## src/rtl/ps2_keyboard_decoder.sv

```systemverilog
`timescale 1ns/1ps
// ps2_keyboard_decoder
//   Receives PS/2 keyboard frames on the raw ps2_clk/ps2_data lines, decodes
//   set-2 scancodes and emits single-cycle edit events for input_buffer.
//   Only the keys the function plotter accepts are mapped to ASCII; every other
//   key is dropped.
//
// Ports
//   clk          in   system clock (25.175 MHz)
//   rst          in   asynchronous active-high reset
//   ps2_clk      in   raw PS/2 clock, asynchronous to clk
//   ps2_data     in   raw PS/2 data, asynchronous to clk
//   left         out  1-cycle pulse: cursor left
//   right        out  1-cycle pulse: cursor right
//   backspace    out  1-cycle pulse: delete symbol
//   symbol       out  ASCII code held for one cycle, 0 otherwise
//   frame_error  out  1-cycle pulse: bad start/parity/stop or timeout
//
// Event outputs carry no handshake: each is a registered one-cycle pulse in the
// cycle after the frame's stop bit is accepted; the consumer latches it.
// Receiver state is visible as the 'state' signal (IDLE = 0).
module ps2_keyboard_decoder #(
    parameter int SYMBOL_WIDTH   = 7,
    parameter int TIMEOUT_CYCLES = 50350
) (
    input  logic                    clk,
    input  logic                    rst,
    input  logic                    ps2_clk,
    input  logic                    ps2_data,
    output logic                    left,
    output logic                    right,
    output logic                    backspace,
    output logic [SYMBOL_WIDTH-1:0] symbol,
    output logic                    frame_error
);

    typedef enum logic [1:0] {
        IDLE   = 2'd0,
        DATA   = 2'd1,
        PARITY = 2'd2,
        STOP   = 2'd3
    } rx_state_t;

    localparam logic [15:0] TIMEOUT_VAL = 16'(TIMEOUT_CYCLES);

    rx_state_t   state;
    logic        clk_s1, clk_s2, clk_prev;
    logic        data_s1, data_s2;
    logic [7:0]  shreg;
    logic [2:0]  bit_cnt;
    logic        par_bit;
    logic [15:0] tcnt;
    logic        ext, brk, shift;

    logic        fall_edge;
    logic        timeout;
    logic        stop_edge;
    logic        frame_ok;
    logic        byte_valid;
    logic        frame_fail;
    logic        is_shift_key;

    logic [6:0]  dec_ascii;
    logic        dec_left, dec_right, dec_bs;

    assign fall_edge  = clk_prev & ~clk_s2;
    // The counter saturates at TIMEOUT_VAL, so the abandon fires only while a
    // frame is in progress and is released once the FSM is back in IDLE.
    assign timeout    = (state != IDLE) && (tcnt == TIMEOUT_VAL);
    assign stop_edge  = fall_edge && (state == STOP) && !timeout;
    // Odd parity over the 8 data bits plus the parity bit, and stop bit = 1.
    assign frame_ok   = data_s2 && (^{shreg, par_bit});
    assign byte_valid = stop_edge && frame_ok;
    assign frame_fail = timeout || (stop_edge && !frame_ok);
    assign is_shift_key = !ext && ((shreg == 8'h12) || (shreg == 8'h59));

    // Scancode to event map for the byte held in shreg, under current ext/shift.
    always_comb begin
        dec_ascii = 7'h00;
        dec_left  = 1'b0;
        dec_right = 1'b0;
        dec_bs    = 1'b0;
        if (ext) begin
            case (shreg)
                8'h6B:   dec_left  = 1'b1;
                8'h74:   dec_right = 1'b1;
                8'h4A:   dec_ascii = 7'h2F;
                8'h79:   dec_ascii = 7'h2B;
                default: dec_ascii = 7'h00;
            endcase
        end else begin
            case (shreg)
                8'h66: dec_bs    = 1'b1;
                8'h36: dec_ascii = shift ? 7'h5E : 7'h36;
                8'h3E: dec_ascii = shift ? 7'h2A : 7'h38;
                8'h46: dec_ascii = shift ? 7'h28 : 7'h39;
                8'h45: dec_ascii = shift ? 7'h29 : 7'h30;
                8'h55: dec_ascii = shift ? 7'h2B : 7'h00;
                8'h4E: dec_ascii = shift ? 7'h00 : 7'h2D;
                8'h4A: dec_ascii = shift ? 7'h00 : 7'h2F;
                8'h49: dec_ascii = shift ? 7'h00 : 7'h2E;
                8'h22: dec_ascii = shift ? 7'h00 : 7'h78;
                8'h16: dec_ascii = shift ? 7'h00 : 7'h31;
                8'h1E: dec_ascii = shift ? 7'h00 : 7'h32;
                8'h26: dec_ascii = shift ? 7'h00 : 7'h33;
                8'h25: dec_ascii = shift ? 7'h00 : 7'h34;
                8'h2E: dec_ascii = shift ? 7'h00 : 7'h35;
                8'h3D: dec_ascii = shift ? 7'h00 : 7'h37;
                // Keypad: shift has no effect.
                8'h70: dec_ascii = 7'h30;
                8'h69: dec_ascii = 7'h31;
                8'h72: dec_ascii = 7'h32;
                8'h7A: dec_ascii = 7'h33;
                8'h6B: dec_ascii = 7'h34;
                8'h73: dec_ascii = 7'h35;
                8'h74: dec_ascii = 7'h36;
                8'h6C: dec_ascii = 7'h37;
                8'h75: dec_ascii = 7'h38;
                8'h7D: dec_ascii = 7'h39;
                8'h79: dec_ascii = 7'h2B;
                8'h7B: dec_ascii = 7'h2D;
                8'h7C: dec_ascii = 7'h2A;
                8'h71: dec_ascii = 7'h2E;
                default: dec_ascii = 7'h00;
            endcase
        end
    end

    always_ff @(posedge clk or posedge rst) begin
        if (rst) begin
            state       <= IDLE;
            clk_s1      <= 1'b1;
            clk_s2      <= 1'b1;
            clk_prev    <= 1'b1;
            data_s1     <= 1'b1;
            data_s2     <= 1'b1;
            shreg       <= 8'h00;
            bit_cnt     <= 3'd0;
            par_bit     <= 1'b0;
            tcnt        <= 16'd0;
            ext         <= 1'b0;
            brk         <= 1'b0;
            shift       <= 1'b0;
            left        <= 1'b0;
            right       <= 1'b0;
            backspace   <= 1'b0;
            symbol      <= '0;
            frame_error <= 1'b0;
        end else begin
            clk_s1   <= ps2_clk;
            clk_s2   <= clk_s1;
            clk_prev <= clk_s2;
            data_s1  <= ps2_data;
            data_s2  <= data_s1;

            if (fall_edge)
                tcnt <= 16'd0;
            else if (tcnt != TIMEOUT_VAL)
                tcnt <= tcnt + 16'd1;

            left        <= 1'b0;
            right       <= 1'b0;
            backspace   <= 1'b0;
            symbol      <= '0;
            frame_error <= 1'b0;

            // Receiver
            if (timeout) begin
                state <= IDLE;
            end else if (fall_edge) begin
                case (state)
                    IDLE: begin
                        if (!data_s2) begin
                            state   <= DATA;
                            bit_cnt <= 3'd0;
                        end
                    end
                    DATA: begin
                        shreg   <= {data_s2, shreg[7:1]};
                        bit_cnt <= bit_cnt + 3'd1;
                        if (bit_cnt == 3'd7)
                            state <= PARITY;
                    end
                    PARITY: begin
                        par_bit <= data_s2;
                        state   <= STOP;
                    end
                    STOP: state <= IDLE;
                    default: state <= IDLE;
                endcase
            end

            // Scancode decoder
            if (byte_valid) begin
                if (shreg == 8'hE0) begin
                    ext <= 1'b1;
                end else if (shreg == 8'hF0) begin
                    brk <= 1'b1;
                end else begin
                    ext <= 1'b0;
                    brk <= 1'b0;
                    if (is_shift_key) begin
                        shift <= ~brk;
                    end else if (!brk) begin
                        left      <= dec_left;
                        right     <= dec_right;
                        backspace <= dec_bs;
                        symbol    <= SYMBOL_WIDTH'(dec_ascii);
                    end
                end
            end

            if (frame_fail) begin
                frame_error <= 1'b1;
                ext         <= 1'b0;
                brk         <= 1'b0;
            end
        end
    end

endmodule

```

## config.mk

```make
export PLATFORM = ihp-sg13g2
export DESIGN_NAME = ps2_keyboard_decoder
export DESIGN_NICKNAME = d
export VERILOG_FILES = /design/src/rtl/ps2_keyboard_decoder.sv
export SDC_FILE = /design/constraint.sdc
export NUM_CORES = 1
export LEC_CHECK = 0
export BUFFER_PORTS_ARGS = -buffer_cell sg13g2_buf_2
export CAP_MARGIN = 20
export CORE_ASPECT_RATIO = 1.75
export CORE_UTILIZATION = 60
export CTS_CLUSTER_SIZE = 6
export DETAILED_ROUTE_END_ITERATION = 8
export GPL_TIMING_DRIVEN = 0
export HOLD_SLACK_MARGIN = 0.06
export PLACE_DENSITY = 0.8
export SLEW_MARGIN = 20
export SYNTH_ARGS = -nofsm -noshare
export SYNTH_HDL_FRONTEND = slang
export SYNTH_SLANG_ARGS = --single-unit
```

## constraint.sdc

```tcl
create_clock -name clk -period 4.2 [get_ports clk]
set_input_delay 0.84 -clock clk [delete_from_list [all_inputs] [get_ports clk]]
set_output_delay 0.84 -clock clk [all_outputs]
set_load 0.02 [all_outputs]
```

==> run metrics, run 1 <==
status=finished clean; WL per Instance=26.4 um; Synth-to-Final Area Change=9.04%; worst path arrival time=1.93 ns; initial antenna violation count=0; GPL Wtd Cong=0.582; FMAX=550 MHz; TritonCTS clock tree=done; Setup TNS=0 ns; Layout Nets=403; DRT iter0 DRCs=278; max-fanout violation count=0; CP Max Fanout=8; Seq/Total Area, Yosys=0.448; Final Max Slew Viols=0; CP required=4.31 ns; first-pass detailed-route iteration total=5; DP Area=5680 um2; critical path endpoint=shift$_DFFE_PP0P_; FF-to-FF Start=shreg[3]$_DFFE_PP0P_; Post-DP HPWL=8400 um; Initial Util=0.624; Detail Route Antenna Nets=0; diode count=0; Pleak=199 nW; WP depth=9; CTS Sinks=49; Period minus WS final=1.82 ns; mapped cell area=5360 um2; Power Density=263 nW/um2; Tcrit/Tclk final=0.433; share of layout cells above drive strength 1=0.0767; chip width=106 um; most frequent cells in the layout=dfrbpq_1 (49), buf_1 (40), nor2_1 (36); Max transition margin=0.871; DP Worst Slack=2.42 ns; Synth Flop Type=dfrbpq_1; Hold Path Cell Cnt=0; worst vdd ir=3.31 mV; Synth Warn #=1; Setup-failing EPs final=0; most common cell after layout, fill and taps aside=dfrbpq_1; hold bufs inserted after CTS=0; Remaining DRCs=0; Crit path max-delay family=simple AND/OR/NAND/NOR gates; vias in the first global route=2624; die area=17000 um2; RSZ-0062 raised after global routing=no; CP Cell Sequence=buf_1 > buf_1 > buf_1 > buf_1 > nor3_1 > a21oi_1 > nor4_1 > nand4_1 > mux2_1; #FFs+latches synth=49; io pins=15; worst-margin pin slew=0.323 ns; Reg-to-Reg End=shift$_DFFE_PP0P_; floorplan row count=32; via count=2847; Startpoint Class=flip-flop; post-synth cell types=31; Via density=7.05; Reg clk slew, reported paths=0.05 ns; final setup margin=2.38 ns; max-cap violations=0; CTS Buf Count=9; Setup crit start=shreg[3]$_DFFE_PP0P_; delay of the slowest critical-path stage=0.24 ns; htree depth=3; # resized after CTS=0; Synth Instances=348; design area=5850 um2; CTS max path bufs=2; Well-Tap Cells=0; Worst Setup End Kind=flip-flop; setup bufs post-CTS=0; FF-to-FF path depth=9; GRT Overall Usage=0.0915; CORE AREA=8590 um2; IO buf count=14; clk root buf=buf_4; Final Hold Viols=0; critical path's most frequent cell=buf_1; Avg Inst Size Synth=15.4 um2; buffer and inverter count on the worst path=4; Syn Nets=352; pin count of the biggest net entering global routing=9; final clock skew=0.00690 ns; Slowest-stage cell, CP=nor4_1; routed wire length=10700 um; Die H=160 um; first-pass GRT wire length=16900 um; Min-Delay Path Class=reg -> reg; flop2flop setup slack=2.38 ns; aggregate global routing overflow=0; Clock Latency Late Sink=0.23 ns; Crit Path Class=reg -> reg
how the worst min path moves through the flow:
stage                      start                 to
2_1_floorplan   clk_s1$_DFF_PP1_   clk_s2$_DFF_PP1_
3_3_place_gp   data_s1$_DFF_PP1_  data_s2$_DFF_PP1_
3_5_place_dp    clk_s1$_DFF_PP1_   clk_s2$_DFF_PP1_
4_1_cts         clk_s1$_DFF_PP1_   clk_s2$_DFF_PP1_
5_1_grt         clk_s1$_DFF_PP1_   clk_s2$_DFF_PP1_
6_report        clk_s1$_DFF_PP1_   clk_s2$_DFF_PP1_
sequential cells by signal (all words and copies together), names as in the netlist, 2 cells and up:
signal / count
state: 2
tcnt: 16
symbol: 7
bit_cnt: 3
shreg: 8
cells by family after synthesis:
logic type             after synthesis  share of synthesized area
AND/OR/NAND/NOR                    178                      0.313
AO/OA/AOI/OAI                       51                     0.0907
flip-flops                          49                      0.448
buffers and inverters               36                     0.0501
XOR/XNOR                            25                     0.0677
multiplexers                         9                     0.0305
per-layer routing:
metal	routed length, um	vias up	track usage
Metal1	-	1361	-
Metal5	38	-	0
Metal4	1730	15	0.0321
Metal3	3400	201	0.0963
Metal2	5500	1270	0.256
synthesized netlist by cell type (all sizes together) (3+ instances only):
library cell,instances,area share
xnor2,13,0.035
nand3b,5,0.012
nand3,16,0.027
a21oi,14,0.024
or2,5,0.0085
and3,7,0.017
nand2b,11,0.019
nor2b,16,0.027
dfrbpq,49,0.45
buf,20,0.034
a22oi,3,0.0061
or3,3,0.0071
and2,5,0.0085
nor3,16,0.028
nand2,20,0.027
o21ai,30,0.051
nor4,11,0.024
mux2,9,0.030
or4,5,0.014
inv,16,0.016
nand4,20,0.041
nor2,36,0.049
xor2,12,0.032
power by group:
group | internal (W) | switching, W
clock | 0.0000840 | 0.000103
combinational | 0.000213 | 0.000366
sequential | 0.000733 | 0.0000382
metrics by stage:
stage	hold slack, ns	util	cells	power (W)
after floorplan	0.184	-	348	0.00118
after global placement	0.185	0.639	362	0.00129
after detailed placement	0.184	0.661	388	0.00134
after CTS	0.197	0.680	404	0.00153
after global routing	0.199	0.680	404	0.00162
final	0.197	0.680	404	0.00154
layout make-up:
class / instances / area [um2]
Fill cell: 426 / 2750
Multi-Input combinational cell: 263 / 2690
Sequential cell: 49 / 2400
Timing Repair Buffer: 40 / 316
Buffer: 20 / 181
Clock buffer: 9 / 131
Inverter: 16 / 87.1
Clock inverter: 7 / 38.1
worst register-to-register path, stage by stage, from the launching register on:
cell and delay [ns]:
dfrbpq_1 0.19, buf_1 0.10, buf_1 0.15, buf_1 0.14
buf_1 0.19, nor3_1 0.23, a21oi_1 0.10, nor4_1 0.24
nand4_1 0.20, mux2_1 0.16
No activity file was read; power rests on OpenSTA's default activity.
==> run 2, diff against run 1 <==
- ABC_AREA: default -> 1
- PLACE_DENSITY: 0.8 -> 0.81
- clock period: 4.2 -> 1.7 ns (I/O delays scaled with it)
==> run 2 against run 1 <==
Sequential power up 150%. Clock power rose to 2.5 times the previous value. Largest cell class is now flip-flops and latches. Cell count up 1.7%. Synthesized area down 5.8%. Largest power group unchanged. Via count down 13%. Utilization down 0.11 points. Highest routed layer is now Metal4. Critical endpoint is now symbol[2]$_DFF_PP0_.
==> run metrics, run 2 <==
worst-margin pin slew=0.302 ns (was 0.323 ns); Seq/Total Area, Yosys=0.475 (was 0.448); Setup-failing EPs final=0 (unchanged); status=finished clean (unchanged); GPL Wtd Cong=0.440 (was 0.582); post-synth cell types=27 (was 31); Synth Instances=366 (was 348); vias in the first global route=2225 (was 2624); Avg Inst Size Synth=13.8 um2 (was 15.4 um2); CTS Buf Count=9 (unchanged); CORE AREA=8040 um2 (was 8590 um2); io pins=15 (unchanged); Via density=5.99 (was 7.05); Min-Delay Path Class=reg -> reg (unchanged); Tcrit/Tclk final=0.865 (was 0.433); Max transition margin=0.880 (was 0.871); aggregate global routing overflow=0 (unchanged); CTS Sinks=49 (unchanged); die area=16300 um2 (was 17000 um2); FF-to-FF Start=shreg[0]$_DFFE_PP0P_ (was shreg[3]$_DFFE_PP0P_); diode count=0 (unchanged); htree depth=3 (unchanged); Largest Register=tcnt (unchanged); Final Max Slew Viols=0 (unchanged); Initial Util=0.628 (was 0.624); Synth area leader=dfrbpq_1 (unchanged); Hold Crit Start=clk_s1$_DFF_PP1_ (unchanged); routed wire length=8580 um (was 10700 um); chip width=104 um (was 106 um); Die H=156 um (was 160 um); Synth Flop Type=dfrbpq_1 (unchanged); hold bufs inserted after CTS=0 (unchanged); area share of the largest cell type after synthesis=0.475 (was 0.448); Startpoint Class=flip-flop (unchanged); initial antenna violation count=0 (unchanged); Post-DP HPWL=6800 um (was 8400 um); share of layout cells above drive strength 1=0.151 (was 0.0767); Final Hold Viols=0 (unchanged); DRT iter0 DRCs=196 (was 278); max-cap violations=0 (unchanged); CP Max Fanout=7 (was 8); Synth Warn #=1 (unchanged); Clock Latency Late Sink=0.23 ns (about the same); CP required=1.80 ns (was 4.31 ns); Detail Route Antenna Nets=0 (unchanged); Layout Nets=410 (was 403); mapped cell area=5050 um2 (was 5360 um2); GRT Overall Usage=0.0779 (was 0.0915); max-fanout violation count=0 (unchanged); clk root buf=buf_4 (unchanged); max FFs per register=16 (unchanged); Reg clk slew, reported paths=0.05 ns (about the same); worst path arrival time=1.57 ns (was 1.93 ns); pin count of the biggest net entering global routing=9 (unchanged); Pleak=179 nW (was 199 nW); Remaining DRCs=0 (unchanged); most frequent cell after synthesis=nor2_1 (was dfrbpq_1); first-pass GRT wire length=13800 um (was 16900 um); WL per Instance=20.9 um (was 26.4 um); #FFs+latches synth=49 (unchanged); Top Registers=tcnt: 16 flops, shreg: 8 flops, symbol: 7 flops (unchanged); final clock skew=0.00739 ns (was 0.00690 ns); IO buf count=14 (unchanged); top post-synthesis cells by count=nor2_1 (63), inv_1 (55), dfrbpq_1 (49), nand2_1 (49), nor3_1 (31) (was dfrbpq_1 (49), nor2_1 (36), o21ai_1 (30)); FMAX=680 MHz (was 550 MHz); first-pass detailed-route iteration total=4 (was 5); via count=2463 (was 2847); most frequent cells in the layout=inv_1 (62), nor2_1 (62), nand2_1 (49), dfrbpq_1 (49), nor3_1 (31) (was dfrbpq_1 (49), buf_1 (40), nor2_1 (36)); Well-Tap Cells=0 (unchanged); post-layout util=0.679 (was 0.680); Period minus WS final=1.47 ns (was 1.82 ns); largest cells by area after synthesis=dfrbpq_1 (48%), nor2_1 (9.1%), nand2_1 (7.0%) (was dfrbpq_1 (45%), o21ai_1 (5.1%), nor2_1 (4.9%)); CTS max path bufs=2 (unchanged); FILL cells=438 (was 426); Crit Path Class=reg -> reg (unchanged); worst vdd ir=6.44 mV (was 3.31 mV); Syn Nets=370 (was 352); Setup crit start=shreg[0]$_DFFE_PP0P_ (was shreg[3]$_DFFE_PP0P_); Power Density=574 nW/um2 (was 263 nW/um2); RSZ-0062 raised after global routing=no (unchanged); Layout Cells excl Fill=411 (was 404); Synth-to-Final Area Change=8.15% (was 9.04%); TritonCTS clock tree=done (unchanged); floorplan row count=31 (was 32); placed cells=392 (was 388); Worst Setup End Kind=flip-flop (unchanged)
==> run 2: cell types whose count changed in the layout (fill, tap and decap cells not counted), moves of 11 or more <==
cell     change
nor2_1      +26
nand2_2     +11
nand2_1     +29
buf_1       -27
nor3_1      +16
inv_1       +39
==> run 2: layout make-up <==
class	count	area (um2)	share of cell area
timing repair buffer	29	240	0.0438
inverter	63	368	0.0674
clock buffer	9	131	0.0239
sequential	49	2400	0.439
multi-input combinational	250	2220	0.406
buffer	4	67.1	0.0123
clock inverter	7	38.1	0.00697
==> run 2: where the power goes <==
group | total, W | internal (W) | switching [W]
Combinational | 0.000747 | 0.000281 | 0.000466
Sequential | 0.00191 | 0.00180 | 0.000119
Clock | 0.000473 | 0.000208 | 0.000265
==> run 2: critical path, stage by stage (launching register included) <==
cell      delay [ns]
dfrbpq_1        0.27
inv_2           0.06
nand2_2         0.08
nand2_2         0.08
nand2_2         0.05
nand2_1         0.06
nand2b_2        0.04
nand2_1         0.05
nand2_1         0.04
nand3_1         0.12
nor2b_2         0.11
nand2_2         0.08
nor2_2          0.14
inv_4           0.07
o21ai_1         0.10
==> run 2: worst paths after layout <==
check                                       end  slack [ns]  cells past startpoint
setup / recovery            symbol[2]$_DFF_PP0_        0.23                     14
hold / removal                 clk_s2$_DFF_PP1_        0.20                      0
setup reg to reg            symbol[2]$_DFF_PP0_        0.23                     14
hold reg to reg                clk_s2$_DFF_PP1_        0.20                      0
max in group asynchronous   symbol[3]$_DFF_PP0_        0.57                      5
min in group asynchronous  shreg[5]$_DFFE_PP0P_        0.50                      3
==> run 2: timing repair <==
item                                    in CTS  in global routing
gates resized for setup                      0                  2
setup buffers                                0                  3
endpoints found under the setup margin       0                  6
==> run 2: per-stage QoR <==
| step | cell area (um2) | setup WS, ns | hold slack (ns) | total power [W] | TNS, ns |
|---|---|---|---|---|---|
| 6_report | 5460 | 0.229 | 0.197 | 0.00313 | 0 |
| 5_1_grt | 5460 | 0.00605 | 0.178 | 0.00332 | 0 |
| 4_1_cts | 5430 | 0.0837 | 0.194 | 0.00314 | 0 |
| 3_5_place_dp | 5270 | 0.105 | 0.184 | 0.00267 | 0 |
| 3_3_place_gp | 5180 | -0.0703 | 0.185 | 0.00264 | -2.74 |
| 2_1_floorplan | 5050 | 0.295 | 0.184 | 0.00250 | 0 |
==> run 2: logic make-up after synthesis <==
kind of cell | count (synthesis) | synth area share
buf+inv | 67 | 0.0862
flops | 49 | 0.475
compound gates | 32 | 0.0585
simple gates | 212 | 0.363
xor+xnor | 6 | 0.0172
==> run 2: metal layers <==
metal,track usage,wire [um],vias to the layer above
Metal5,0,0,-
Metal4,0,618,0
Metal3,0.0855,2740,94
Metal2,0.248,5220,1071
Metal1,-,-,1298
